## config.mk

```make
export PLATFORM = asap7
export DESIGN_NAME = core_branch_unit_flat
export DESIGN_NICKNAME = d
export VERILOG_FILES = /design/src/rtl/core_branch_unit_if.sv /design/src/rtl/core_branch_unit.sv /design/src/flat_wrapper.sv
export SDC_FILE = /design/constraint.sdc
export NUM_CORES = 1
export LEC_CHECK = 0
export BUFFER_PORTS_ARGS = -buffer_cell BUFx4_ASAP7_75t_R
export CORE_MARGIN = 2
export CORE_UTILIZATION = 59
export CORNER = WC
export CTS_CLUSTER_SIZE = 25
export DETAILED_ROUTE_END_ITERATION = 10
export GPL_TIMING_DRIVEN = 0
export PLACE_DENSITY_LB_ADDON = 0.2
export SLEW_MARGIN = 20
export SYNTH_ARGS = -nofsm -noshare
export SYNTH_HDL_FRONTEND = slang
export SYNTH_SLANG_ARGS = --single-unit
```

## constraint.sdc

```tcl
# times in ps, capacitances in fF
create_clock -name clk -period 760 [get_ports clk]
set_clock_uncertainty 20 [all_clocks]
set_input_delay 38 -clock clk [delete_from_list [all_inputs] [get_ports clk]]
set_output_delay 38 -clock clk [all_outputs]
set_load 5 [all_outputs]
```

## src/rtl/core_branch_unit_if.sv

```systemverilog
// Issue-side and writeback-side signal bundle for the branch unit.
interface core_branch_unit_if #(
   parameter int unsigned XLEN     = 32,
   parameter int unsigned OFFSET_W = 12,
   parameter int unsigned NREGS    = 16
);
   localparam int unsigned RD_W = (NREGS > 1) ? $clog2(NREGS) : 1;

   logic                in_valid;
   logic                in_ready;
   logic [XLEN-2:0]     in_pc;
   logic [2:0]          in_cond;
   logic                in_indirect;
   logic [OFFSET_W-1:0] in_offset;
   logic                in_link;
   logic [RD_W-1:0]     in_rd;
   logic [XLEN-1:0]     a;
   logic [XLEN-1:0]     b;
   logic                branch;
   logic [XLEN-2:0]     target;
   logic                wb_valid;
   logic                wb_ready;
   logic [RD_W-1:0]     wb_rd;
   logic [XLEN-1:0]     wb_value;
   logic [NREGS-1:0]    raw_mask;

   // Issue / writeback side
   modport master (
      output in_valid, in_pc, in_cond, in_indirect, in_offset, in_link, in_rd, a, b, wb_ready,
      input  in_ready, branch, target, wb_valid, wb_rd, wb_value, raw_mask
   );

   // Branch unit side
   modport slave (
      input  in_valid, in_pc, in_cond, in_indirect, in_offset, in_link, in_rd, a, b, wb_ready,
      output in_ready, branch, target, wb_valid, wb_rd, wb_value, raw_mask
   );
endinterface

```

## src/rtl/core_branch_unit.sv

```systemverilog
// Branch/jump execution unit: resolves conditions, emits a one-cycle redirect
// pulse, and buffers link results in a small writeback queue.
module core_branch_unit #(
   parameter int unsigned     XLEN     = 32,
   parameter int unsigned     OFFSET_W = 12,
   parameter int unsigned     NREGS    = 16,
   parameter int unsigned     WB_DEPTH = 4,
   parameter logic [XLEN-1:0] RESET_PC = '0
) (
   input logic               clk,
   input logic               rst,
   core_branch_unit_if.slave bus
);
   localparam int unsigned RD_W  = (NREGS > 1) ? $clog2(NREGS) : 1;
   localparam int unsigned PC_W  = XLEN - 1;
   localparam int unsigned PTR_W = (WB_DEPTH > 1) ? $clog2(WB_DEPTH) : 1;
   localparam int unsigned CNT_W = $clog2(WB_DEPTH + 1);
   localparam logic [CNT_W-1:0] CntFull = CNT_W'(WB_DEPTH);
   localparam logic [PTR_W-1:0] PtrLast = PTR_W'(WB_DEPTH - 1);

   logic                branch_q;
   logic [PC_W-1:0]     target_q;
   logic [PTR_W-1:0]    wr_ptr_q, rd_ptr_q;
   logic [CNT_W-1:0]    count_q;
   logic [WB_DEPTH-1:0] valid_q;
   logic [RD_W-1:0]     rd_q  [WB_DEPTH];
   logic [XLEN-1:0]     val_q [WB_DEPTH];

   logic                accept, taken, push, pop;
   logic [PC_W-1:0]     offset_sext, target_d;
   logic [XLEN-1:0]     link_value;
   logic [NREGS-1:0]    raw_mask_d;

   function automatic logic [PTR_W-1:0] ptr_inc(input logic [PTR_W-1:0] p);
      return (p == PtrLast) ? '0 : p + 1'b1;
   endfunction

   // Wrong-path ops are blocked while the redirect pulse is out.
   assign bus.in_ready = !branch_q && (count_q < CntFull);
   assign accept       = bus.in_valid && bus.in_ready;
   assign push         = accept && bus.in_link;
   assign pop          = (count_q != '0) && bus.wb_ready;

   assign offset_sext = {{(PC_W - OFFSET_W){bus.in_offset[OFFSET_W-1]}}, bus.in_offset};
   assign target_d    = bus.in_indirect ? bus.a[XLEN-1:1] : bus.in_pc + offset_sext;
   // Return address is the byte address of the next 32-bit instruction.
   assign link_value  = {bus.in_pc + PC_W'(2), 1'b0};

   // Condition evaluation on operands a/b
   always_comb begin
      taken = 1'b0;
      unique case (bus.in_cond)
         3'd0:    taken = 1'b1;
         3'd1:    taken = (bus.a == bus.b);
         3'd2:    taken = (bus.a != bus.b);
         3'd3:    taken = ($signed(bus.a) < $signed(bus.b));
         3'd4:    taken = ($signed(bus.a) >= $signed(bus.b));
         3'd5:    taken = (bus.a < bus.b);
         3'd6:    taken = (bus.a >= bus.b);
         default: taken = 1'b0;
      endcase
   end

   // Hazard mask: every queued destination plus the one being pushed now
   always_comb begin
      raw_mask_d = '0;
      for (int i = 0; i < WB_DEPTH; i++) begin
         if (valid_q[i]) raw_mask_d[rd_q[i]] = 1'b1;
      end
      if (push) raw_mask_d[bus.in_rd] = 1'b1;
   end

   // Redirect pulse and target; reset behaves as a redirect to the reset vector
   always_ff @(posedge clk) begin
      if (rst) begin
         branch_q <= 1'b1;
         target_q <= RESET_PC[XLEN-1:1];
      end else begin
         branch_q <= accept && taken;
         if (accept && taken) target_q <= target_d;
      end
   end

   // Queue pointers, occupancy and per-slot valid bits
   always_ff @(posedge clk) begin
      if (rst) begin
         wr_ptr_q <= '0;
         rd_ptr_q <= '0;
         count_q  <= '0;
         valid_q  <= '0;
      end else begin
         if (push) begin
            valid_q[wr_ptr_q] <= 1'b1;
            wr_ptr_q          <= ptr_inc(wr_ptr_q);
         end
         // Push and pop never target the same slot: that needs empty and full at once.
         if (pop) begin
            valid_q[rd_ptr_q] <= 1'b0;
            rd_ptr_q          <= ptr_inc(rd_ptr_q);
         end
         unique case ({push, pop})
            2'b10:   count_q <= count_q + 1'b1;
            2'b01:   count_q <= count_q - 1'b1;
            default: count_q <= count_q;
         endcase
      end
   end

   // Queue payload storage, qualified by valid_q so no reset needed
   always_ff @(posedge clk) begin
      if (push) begin
         rd_q[wr_ptr_q]  <= bus.in_rd;
         val_q[wr_ptr_q] <= link_value;
      end
   end

   assign bus.branch   = branch_q;
   assign bus.target   = target_q;
   assign bus.wb_valid = (count_q != '0);
   assign bus.wb_rd    = rd_q[rd_ptr_q];
   assign bus.wb_value = val_q[rd_ptr_q];
   assign bus.raw_mask = raw_mask_d;
endmodule

```

## src/flat_wrapper.sv

```systemverilog
// flat-port wrapper written by rule: the top's interface ports become plain ports
module core_branch_unit_flat 
#(
   parameter int unsigned     XLEN     = 32,
   parameter int unsigned     OFFSET_W = 12,
   parameter int unsigned     NREGS    = 16,
   parameter int unsigned     WB_DEPTH = 4,
   parameter logic [XLEN-1:0] RESET_PC = '0
)
  (clk, rst, bus_in_valid, bus_in_pc, bus_in_cond, bus_in_indirect, bus_in_offset, bus_in_link, bus_in_rd, bus_a, bus_b, bus_wb_ready, bus_in_ready, bus_branch, bus_target, bus_wb_valid, bus_wb_rd, bus_wb_value, bus_raw_mask);
  core_branch_unit_if #(.XLEN(XLEN), .OFFSET_W(OFFSET_W), .NREGS(NREGS)) bus_i ();
  input logic clk;
  input logic rst;
  input wire logic [$bits(bus_i.in_valid)-1:0] bus_in_valid;
  input wire logic [$bits(bus_i.in_pc)-1:0] bus_in_pc;
  input wire logic [$bits(bus_i.in_cond)-1:0] bus_in_cond;
  input wire logic [$bits(bus_i.in_indirect)-1:0] bus_in_indirect;
  input wire logic [$bits(bus_i.in_offset)-1:0] bus_in_offset;
  input wire logic [$bits(bus_i.in_link)-1:0] bus_in_link;
  input wire logic [$bits(bus_i.in_rd)-1:0] bus_in_rd;
  input wire logic [$bits(bus_i.a)-1:0] bus_a;
  input wire logic [$bits(bus_i.b)-1:0] bus_b;
  input wire logic [$bits(bus_i.wb_ready)-1:0] bus_wb_ready;
  output wire logic [$bits(bus_i.in_ready)-1:0] bus_in_ready;
  output wire logic [$bits(bus_i.branch)-1:0] bus_branch;
  output wire logic [$bits(bus_i.target)-1:0] bus_target;
  output wire logic [$bits(bus_i.wb_valid)-1:0] bus_wb_valid;
  output wire logic [$bits(bus_i.wb_rd)-1:0] bus_wb_rd;
  output wire logic [$bits(bus_i.wb_value)-1:0] bus_wb_value;
  output wire logic [$bits(bus_i.raw_mask)-1:0] bus_raw_mask;
  assign bus_i.in_valid = bus_in_valid;
  assign bus_i.in_pc = bus_in_pc;
  assign bus_i.in_cond = bus_in_cond;
  assign bus_i.in_indirect = bus_in_indirect;
  assign bus_i.in_offset = bus_in_offset;
  assign bus_i.in_link = bus_in_link;
  assign bus_i.in_rd = bus_in_rd;
  assign bus_i.a = bus_a;
  assign bus_i.b = bus_b;
  assign bus_i.wb_ready = bus_wb_ready;
  assign bus_in_ready = bus_i.in_ready;
  assign bus_branch = bus_i.branch;
  assign bus_target = bus_i.target;
  assign bus_wb_valid = bus_i.wb_valid;
  assign bus_wb_rd = bus_i.wb_rd;
  assign bus_wb_value = bus_i.wb_value;
  assign bus_raw_mask = bus_i.raw_mask;
  core_branch_unit #(.XLEN(XLEN), .OFFSET_W(OFFSET_W), .NREGS(NREGS), .WB_DEPTH(WB_DEPTH), .RESET_PC(RESET_PC)) u_core (.clk(clk), .rst(rst), .bus(bus_i));
endmodule
```

==> results of run 1 <==
-- kinds of logic (layout without fill, tap and decap cells) --
family | after synthesis | in the layout | synth area share (%)
buffers and inverters | 312 | 595 | 10.4
AO/OA/AOI/OAI | 482 | 482 | 26.9
AND/OR/NAND/NOR | 535 | 535 | 24.7
other | 1 | 1 | 0.0222
XOR/XNOR | 110 | 110 | 9.01
adder cells (fa/ha/maj) | 23 | 23 | 1.57
flip-flops | 185 | 185 | 27.4
-- final cells by class --
cell class | count | area, um^2
buffer | 131 | 12.6
clock buffer | 19 | 3.92
clock inverter | 12 | 2.78
fill | 1792 | 97.5
inverter | 181 | 7.92
multi-input combinational | 1150 | 123
sequential | 185 | 53.9
tap | 134 | 3.91
tie | 1 | 0.0437
timing repair buffer | 252 | 23.9
-- timing repair --
item                      in CTS  in global routing
hold buffers                  59                  2
hold endpoints to repair     104                  2
gates resized for setup        0                  0
-- power groups by stage --
stage / Sequential, mW / Clock [mW] / Combinational, mW
2_1_floorplan: 0.303 / 0 / 0.259
3_3_place_gp: 0.305 / 0 / 0.349
3_5_place_dp: 0.305 / 0 / 0.351
4_1_cts: 0.297 / 0.192 / 0.357
5_1_grt: 0.299 / 0.199 / 0.370
6_report: 0.297 / 0.192 / 0.356
-- metrics by stage --
stage,setup slack [ps],util (%)
final,105,70.4
after global routing,93.5,70.4
after CTS,112,70.3
after detailed placement,33.5,67.0
after global placement,32.6,67.0
after floorplan,75.6,-
-- per-layer routing --
| metal | routed length, um | share of wire, % | track usage (%) | vias up |
|---|---|---|---|---|
| M6 | 2 | 0.040 | 0 | 2 |
| M7 | 2 | 0.040 | 0.0450 | - |
| M4 | 607 | 12 | 4.16 | 183 |
| M5 | 175 | 3.5 | 2.77 | 10 |
| M2 | 1770 | 35 | 25.3 | 8458 |
| M1 | - | - | - | 6099 |
| M3 | 2450 | 49 | 24.6 | 1223 |
-- layout by cell type (no fill, tap or decap), types with 4 or more instances in the layout --
master                count
AND2x2_ASAP7_75t_R      146
AND3x1_ASAP7_75t_R       67
AND4x1_ASAP7_75t_R       17
AND4x2_ASAP7_75t_R        4
AND5x1_ASAP7_75t_R        4
AO21x1_ASAP7_75t_R      154
AO221x1_ASAP7_75t_R      27
AO22x1_ASAP7_75t_R       10
AO31x2_ASAP7_75t_R        6
AO32x1_ASAP7_75t_R       25
AOI21x1_ASAP7_75t_R      54
BUFx10_ASAP7_75t_R       16
BUFx2_ASAP7_75t_R       154
BUFx4_ASAP7_75t_R       192
BUFx6f_ASAP7_75t_R       33
DFFHQNx1_ASAP7_75t_R    185
INVx1_ASAP7_75t_R       181
MAJx2_ASAP7_75t_R        22
NAND2x1_ASAP7_75t_R     163
NAND3x1_ASAP7_75t_R       4
NOR2x1_ASAP7_75t_R       60
OA211x2_ASAP7_75t_R      79
OA21x2_ASAP7_75t_R      100
OA22x2_ASAP7_75t_R        7
OAI21x1_ASAP7_75t_R       6
OR2x2_ASAP7_75t_R        26
OR3x1_ASAP7_75t_R        21
OR4x1_ASAP7_75t_R         8
OR5x1_ASAP7_75t_R         8
XNOR2x1_ASAP7_75t_R       8
XNOR2x2_ASAP7_75t_R      73
XOR2x2_ASAP7_75t_R       29
-- worst min-delay path by stage --
stage	from	cells after the start	endpoint
floorplan	bus_in_rd[0]	1	u_core.rd_q[1][0]
global placement	u_core.val_q[2][12]	1	u_core.val_q[2][12]
detailed placement	u_core.val_q[2][4]	1	u_core.val_q[2][4]
CTS	bus_in_pc[21]	4	u_core.val_q[2][21]
global route	bus_wb_ready	5	u_core.valid_q[2]
finish	bus_in_pc[8]	5	u_core.val_q[3][8]
-- registers in the layout, summed over array words and instances, names as in the netlist, named ones only --
signal	count
u_core.val_q	124
u_core.rd_ptr_q	2
u_core.wr_ptr_q	2
u_core.bus.branch	1
u_core.valid_q	4
u_core.bus.target	31
u_core.rd_q	16
u_core.count_q	3
-- critical path: stages --
cell,delay [ps]
BUFx2_ASAP7_75t_R,24
BUFx2_ASAP7_75t_R,29
BUFx2_ASAP7_75t_R,38
AND2x2_ASAP7_75t_R,40
FAx1_ASAP7_75t_R,47
INVx1_ASAP7_75t_R,28
MAJx2_ASAP7_75t_R,50
OA211x2_ASAP7_75t_R,55
OA31x2_ASAP7_75t_R,52
AO221x1_ASAP7_75t_R,53
BUFx2_ASAP7_75t_R,46
OR4x1_ASAP7_75t_R,60
AND2x2_ASAP7_75t_R,32
XNOR2x2_ASAP7_75t_R,43
AO21x1_ASAP7_75t_R,32
OA211x2_ASAP7_75t_R,50
BUFx6f_ASAP7_75t_R,27
==> reports/summary.txt, run 1 <==
post-synthesis instance total: 1648
I/O pin count: 206
most common cell in the netlist: DFFHQNx1_ASAP7_75t_R
slack of the worst reg-to-reg path: 221 ps
post-CTS setup buffer count: 0
outcome: finished, final reports clean
wire length per cell after detailed routing: 2.43 um
Setup Total Neg Slack: 0 ps
number of core rows: 67
tightest slew margin relative to the limit: 61.5%
worst reg2reg path depth: 8
post-DR vias/cell: 7.74
share of post-route cells with drive strength above 1: 47.5%
Synthesis Warnings: 1
CP Capture Point: u_core.bus.target[26]
maximum frequency from static timing analysis: 1530 MHz
x dimension of the die: 22.3 um
share of power burned in the clock network: 22.7%
critical path start-end classification: in2reg
router iterations before antenna repair: 4
final routed DRC violation total: 0
overall die area: 496 um^2
Hold Worst Slack: 4.06 ps
area share of the leading cell type in the synthesized netlist: 27.4%
Primary FF master, synth: DFFHQNx1_ASAP7_75t_R
non-filler instance count after layout: 2065
leakage power total: 3140 nW
worst min path class: in2reg
clock root buffer master: BUFx4_ASAP7_75t_R
placed wire-length estimate after detailed placement: 3.98 mm
Netlist cell types: 46
placed instance count: 1973
relative contribution of combinational cells to total power: 42.1%
crit path launch type: primary input
initial detailed-routing violation count: 383
net count of the mapped netlist: 1769
Placer Congestion: 0.614
final design area excluding fillers: 232 um^2
clock sink count: 185
critical register-to-register path startpoint: u_core.count_q[2]
number of routed nets with antenna violations: 0
fraction of registers with async set or reset after synthesis: 0%
initial standard-cell utilization of the core: 59.9%
shortest period the worst path allows: 655 ps
maximum level of the CTS H-tree: 4
unrepaired setup endpoints after global routing: false
Crit Path Max Fanout: 7
mean area per synthesized cell: 0.120 um^2
TritonCTS clock tree: done
count of final setup violators: 0
number of synthesized register bits: 185
total routing resource utilization after global routing: 11.8%
portion of the clock cycle consumed by the worst path in the final layout: 86.2%
sw frac: 33.8%
post-synth design cell area: 197 um^2
number of I/O port buffers: 191
most area-hungry cell type in the Yosys netlist: DFFHQNx1_ASAP7_75t_R
source of the critical timing path: bus_in_pc[0]
clock transition at the registers of the reported paths: 28 ps
commonest cells in the synthesized netlist: DFFHQNx1_ASAP7_75t_R, INVx1_ASAP7_75t_R, NAND2x1_ASAP7_75t_R
endpoint of the lowest-slack register-to-register path: u_core.rd_q[1][3]
Placed Area: 221 um^2
Power Dens Cells: 3650 nW/um^2
total count of hold-check failures in the final report: 0
portion of the post-synthesis area used by sequential elements: 27.4%
peak supply drop: 1.67 mV
wire length of the first global-routing pass: 7.61 mm
total congestion overflow: 0
overall power of the completed layout: 0.845 mW
max-slew violation count: 0
number of global-route vias before repair: 14353
Die Y-Extent: 22.3 um
slew at the pin with the worst max-slew slack: 123 ps
relative area change from synthesis to final layout: 17.5%
worst skew pair latency: 130 ps
max-cap violation count: 0
internal power: 0.556 mW
Via Count: 15975
CP Data Required Time: 854 ps
top area cells in the synthesized netlist: DFFHQNx1_ASAP7_75t_R, NAND2x1_ASAP7_75t_R, AO21x1_ASAP7_75t_R
pin count of the biggest net entering global routing: 19
arrival time worst endpoint: 749 ps
ant diodes: 0
worst-case clock buffer depth: 2
Core Region: 329 um^2
cts bufs inserted: 17
capturing element type of the critical path: flip-flop
drt total wl: 5.02 mm
Switch Pwr: 0.286 mW
final net count: 2040
part of the power in registers: 35.2%
Power figures use the tool's default switching activity.
==> inputs of run 2 (changes only) <==
--- a/config.mk
+++ b/config.mk
@@ -5,12 +5,12 @@
 export SDC_FILE = /design/constraint.sdc
 export NUM_CORES = 1
 export LEC_CHECK = 0
-export BUFFER_PORTS_ARGS = -buffer_cell BUFx4_ASAP7_75t_R
 export CORE_MARGIN = 2
-export CORE_UTILIZATION = 59
+export CORE_UTILIZATION = 60
 export CORNER = WC
 export CTS_CLUSTER_SIZE = 25
 export DETAILED_ROUTE_END_ITERATION = 10
+export DONT_BUFFER_PORTS = 1
 export GPL_TIMING_DRIVEN = 0
 export PLACE_DENSITY_LB_ADDON = 0.2
 export SLEW_MARGIN = 20
==> run 2 against run 1 <==
Net effect:
- final cell count decreased by 4.7%
- non-clock buffer count decreased by 95
- combinational power decreased by 15%
- critical path type unchanged
- wire length increased by 2.9%
==> reports/summary.txt, run 2 (same netlist as run 1, synthesis figures left out) <==
critical path start-end classification: in2reg
portion of the clock cycle consumed by the worst path in the final layout: 85.6%
leakage power total: 2830 nW
initial standard-cell utilization of the core: 61.3%
FF/Latch Area: 53.9 um^2
overall die area: 490 um^2
post-CTS setup buffer count: 0
Via Count: 15735
max-cap violation count: 0
maximum level of the CTS H-tree: 4
register with the most flip-flops: u_core.val_q
drt total wl: 5.16 mm
overall power of the completed layout: 0.791 mW
wire length of the first global-routing pass: 7.63 mm
number of I/O port buffers: 0
max-slew violation count: 0
share of post-route cells with drive strength above 1: 44.7%
Crit Path Max Fanout: 7
final net count: 1945
count of final setup violators: 0
clock sink count: 185
outcome: finished, final reports clean
number of global-route vias before repair: 14061
capturing element type of the critical path: flip-flop
global-route track usage on M4: 4.76%
unrepaired setup endpoints after global routing: false
Core Region: 321 um^2
total routing resource utilization after global routing: 12.4%
post-DR vias/cell: 8.00
TritonCTS clock tree: done
crit path launch type: primary input
commonest cells after routing, fill and taps aside: BUFx2_ASAP7_75t_R, DFFHQNx1_ASAP7_75t_R, INVx1_ASAP7_75t_R
routing usage on M2: 26.5%
Setup Total Neg Slack: 0 ps
clock transition at the registers of the reported paths: 29 ps
global routing's busiest layer: M2
wire length per cell after detailed routing: 2.62 um
Power Dens Cells: 3610 nW/um^2
final design area excluding fillers: 219 um^2
ant diodes: 0
relative area change from synthesis to final layout: 11.2%
placed wire-length estimate after detailed placement: 3.94 mm
peak supply drop: 1.86 mV
shortest period the worst path allows: 651 ps
fraction of M3 tracks used by global routing: 25.4%
worst-case clock buffer depth: 2
Die Y-Extent: 22.1 um
cts bufs inserted: 17
total congestion overflow: 0
number of flip-flops under the largest register name: 124
total count of hold-check failures in the final report: 0
Placed Area: 201 um^2
post-cts hold buffer count: 157
fill cell total of the finished layout: 1708
x dimension of the die: 22.1 um
Placer Congestion: 0.626
utilization after layout: 68.2%
I/O pin count: 206
initial detailed-routing violation count: 320
final routed DRC violation total: 0
worst min path class: in2reg
length of routed wiring on M2: 1.79 mm
router iterations before antenna repair: 5
area of the multi-input gates: 123 um^2
pin count of the biggest net entering global routing: 19
arrival time worst endpoint: 747 ps
worst skew pair latency: 129 ps
slew at the pin with the worst max-slew slack: 126 ps
CP Data Required Time: 856 ps
number of routed nets with antenna violations: 0
tightest slew margin relative to the limit: 60.8%
M3 Routed Length: 2.46 mm
most common library cell in the layout ignoring fill and taps: BUFx2_ASAP7_75t_R
wire length on M4: 680 um
non-filler instance count after layout: 1967
placed instance count: 1780
Resize count post-CTS: 0
number of core rows: 66
clock root buffer master: BUFx4_ASAP7_75t_R
maximum frequency from static timing analysis: 1540 MHz
[run 2: through the flow]
stage	worst slack (ps)	hold WS (ps)
CTS	115	0.299
detailed placement	34.2	32.0
global placement	34.7	31.8
global route	99.9	0.869
floorplan	75.6	30.7
finish	109	4.08
[run 2: report_power, final]
part | internal (mW) | total [mW] | switching (mW)
clock | 0.0932 | 0.190 | 0.0967
combinational | 0.142 | 0.303 | 0.160
sequential | 0.278 | 0.297 | 0.0191
total | 0.512 | 0.791 | 0.275
[run 2: critical path, cell delays in order]
cell	delay (ps)
BUFx2_ASAP7_75t_R	24
BUFx2_ASAP7_75t_R	29
BUFx2_ASAP7_75t_R	39
AND2x2_ASAP7_75t_R	41
FAx1_ASAP7_75t_R	45
INVx1_ASAP7_75t_R	29
MAJx2_ASAP7_75t_R	50
OA211x2_ASAP7_75t_R	54
OA31x2_ASAP7_75t_R	52
AO221x1_ASAP7_75t_R	51
BUFx2_ASAP7_75t_R	45
OR4x1_ASAP7_75t_R	61
AND2x2_ASAP7_75t_R	32
XNOR2x2_ASAP7_75t_R	43
AO21x1_ASAP7_75t_R	32
OA211x2_ASAP7_75t_R	50
BUFx6f_ASAP7_75t_R	27
[run 2: final cells by class]
class,count,area share (%)
flip-flops and latches,185,24.6
multi-input cells,1150,55.9
inverters,181,3.61
tie cells,1,0.0199
well taps,132,1.76
clock buffers,18,1.74
clock inverters,12,1.37
repair buffers,157,5.22
plain buffers,131,5.74
[run 2: final timing paths]
path | startpoint | end | cells after the start | slack (ps)
worst min register to register | u_core.val_q[2][12] | u_core.val_q[2][12] | 1 | 60
worst max-delay path | bus_in_pc[0] | u_core.bus.target[26] | 17 | 109
worst max register to register | u_core.count_q[2] | u_core.wr_ptr_q[1] | 7 | 230
worst min-delay path | bus_in_pc[21] | u_core.val_q[2][21] | 4 | 4
[run 2: metal layers]
| layer | share of wire [%] | up-vias |
|---|---|---|
| M5 | 4.4 | 4 |
| M4 | 13 | 201 |
| M1 | - | 5909 |
| M6 | 0 | 4 |
| M7 | 0.12 | - |
| M3 | 48 | 1240 |
| M2 | 35 | 8377 |
==> inputs of run 3 (changes only) <==
--- a/config.mk
+++ b/config.mk
@@ -12,7 +12,7 @@
 export DETAILED_ROUTE_END_ITERATION = 10
 export DONT_BUFFER_PORTS = 1
 export GPL_TIMING_DRIVEN = 0
-export PLACE_DENSITY_LB_ADDON = 0.2
+export PLACE_DENSITY = 0.75
 export SLEW_MARGIN = 20
 export SYNTH_ARGS = -nofsm -noshare
 export SYNTH_HDL_FRONTEND = slang
==> run 3 against run 2 <==
Net effect:
- combinational power about the same
- largest power group unchanged
- cell area down 0.49%
- maximum frequency down 0.61%
- worst setup slack worse by 4.0 ps
- power up 1.8%
- via count down 1.0%
- critical path type unchanged
- highest routed layer is now M5
==> reports/summary.txt, run 3 (same netlist as run 1, synthesis figures left out) <==
worst hold endpoint: u_core.val_q[3][6]
max-cap violation count: 0
post-CTS setup buffer count: 0
Via Count: 15570
arrival time worst endpoint: 748 ps
buffers and inverters on the worst path: 6
worst-case clock buffer depth: 2
wire length per cell after detailed routing: 2.61 um
number of I/O port buffers: 0
non-filler instance count after layout: 1957
number of global-route vias before repair: 13850
placed instance count: 1780
fraction of M3 tracks used by global routing: 25.2%
clock root buffer master: BUFx4_ASAP7_75t_R
startpoint of the lowest-slack hold path: bus_in_pc[6]
wire length on M4: 679 um
Hold Worst Slack: 3.54 ps
slew at the pin with the worst max-slew slack: 127 ps
Power Dens Cells: 3690 nW/um^2
Final Worst Setup Slack: 105 ps
number of routed nets with antenna violations: 0
CP max stage cell: OR4x1_ASAP7_75t_R
crit-path cells: BUFx2, BUFx2, BUFx2, AND2x2, FAx1, INVx1, MAJx2, OA211x2, OA31x2, AO221x1, BUFx2, OR4x1, AND2x2, XNOR2x2, AO21x1, OA211x2, BUFx6f
count of final setup violators: 0
unrepaired setup endpoints after global routing: false
total routing resource utilization after global routing: 12.2%
leakage power total: 2840 nW
relative area change from synthesis to final layout: 10.7%
final routed DRC violation total: 0
wire length of the first global-routing pass: 7.58 mm
clock sink count: 185
initial standard-cell utilization of the core: 61.3%
Setup Total Neg Slack: 0 ps
placed wire-length estimate after detailed placement: 3.94 mm
M3 Routed Length: 2.44 mm
initial detailed-routing violation count: 334
number of flip-flops under the largest register name: 124
maximum level of the CTS H-tree: 4
slack of the worst reg-to-reg path: 239 ps
register with the most flip-flops: u_core.val_q
overall die area: 490 um^2
capturing element type of the critical path: flip-flop
tightest slew margin relative to the limit: 60.2%
global routing's busiest layer: M2
endpoint of the lowest-slack register-to-register path: u_core.val_q[1][27]
Top Family by Delay on Critical Path: compound AO/OA/AOI/OAI gates
outcome: finished, final reports clean
Crit Path Max Fanout: 7
maximum frequency from static timing analysis: 1530 MHz
cts bufs inserted: 17
worst slack at placement: 31.1 ps
critical path's most frequent cell: BUFx2_ASAP7_75t_R
peak supply drop: 2.04 mV
ant diodes: 0
router iterations before antenna repair: 4
max-slew violation count: 0
biggest cell delay along the critical path: 61 ps
I/O pin count: 206
routing usage on M2: 26.7%
shortest period the worst path allows: 655 ps
share of post-route cells with drive strength above 1: 44.4%
Core Region: 321 um^2
x dimension of the die: 22.1 um
number of core rows: 66
length of routed wiring on M2: 1.80 mm
final net count: 1934
total count of hold-check failures in the final report: 0
worst skew pair latency: 129 ps
pin count of the biggest net entering global routing: 18
crit path launch type: primary input
CP Data Required Time: 853 ps
portion of the clock cycle consumed by the worst path in the final layout: 86.2%
total congestion overflow: 0
critical path start-end classification: in2reg
commonest cells after routing, fill and taps aside: BUFx2_ASAP7_75t_R, DFFHQNx1_ASAP7_75t_R, INVx1_ASAP7_75t_R
global-route track usage on M4: 5.12%
worst reg2reg path depth: 8
clock transition at the registers of the reported paths: 26 ps
Placer Congestion: 0.620
drt total wl: 5.10 mm
critical register-to-register path startpoint: u_core.count_q[2]
final design area excluding fillers: 218 um^2
Die Y-Extent: 22.1 um
Placed Area: 201 um^2
TritonCTS clock tree: done
number of stages on the worst hold path: 5
worst min path class: in2reg
post-DR vias/cell: 7.96
most common library cell in the layout ignoring fill and taps: BUFx2_ASAP7_75t_R
## run 3: changes by cell type in the layout (fill, tap and decap cells not counted), sizes merged
cell | previous run | this run
CKINVDC | 8 | 3
INV | 185 | 188
BUF | 306 | 298
## run 3: layout make-up
cell class | count | area (um^2)
Tap cell | 132 | 3.85
Buffer | 131 | 12.6
Clock inverter | 10 | 1.74
Fill cell | 1817 | 103
Clock buffer | 21 | 4.80
Sequential cell | 185 | 53.9
Multi-Input combinational cell | 1150 | 123
Inverter | 181 | 7.92
Tie cell | 1 | 0.0437
Timing Repair Buffer | 146 | 10.6
## run 3: metal layers
metal  part of all wire [%]  vias up
M1                        -     5885
M2                       35     8376
M3                       48     1126
M4                       13      183
M5                      3.4        0
M6                        0        0
M7                        0        -
## run 3: tightest hold or removal path: stages
cell and delay [ps]:
BUFx2_ASAP7_75t_R 19, BUFx3_ASAP7_75t_R 33, XNOR2x2_ASAP7_75t_R 44, NAND2x1_ASAP7_75t_R 14, OA21x2_ASAP7_75t_R 23
## run 3: worst max-delay path by stage
stage                       from                     to  cells past startpoint  slack, ps
finish              bus_in_pc[0]  u_core.bus.target[26]                     17        105
global placement    bus_in_pc[0]  u_core.bus.target[26]                     15         33
floorplan           bus_in_pc[0]  u_core.bus.target[26]                     15         76
detailed placement  bus_in_pc[0]  u_core.bus.target[26]                     15         31
CTS                 bus_in_pc[0]  u_core.bus.target[26]                     17        110
global route        bus_in_pc[0]  u_core.bus.target[26]                     17         97
## run 3: timing repair
action                                 in CTS  in global routing
endpoints found under the hold margin     158                  2
hold buffers                              145                  1
resized for setup                           0                  0
## run 3: power by group
group	switching [mW]	total, mW	internal [mW]
logic	0.159	0.302	0.141
registers	0.0191	0.297	0.278
clock network	0.0920	0.205	0.113
total	0.270	0.805	0.532
## run 3: per-stage QoR
step	power, mW	utilization (%)
final	0.805	67.9
after global routing	0.827	67.9
after CTS	0.806	67.9
after detailed placement	0.594	62.5
after global placement	0.592	62.5
after floorplan	0.562	-
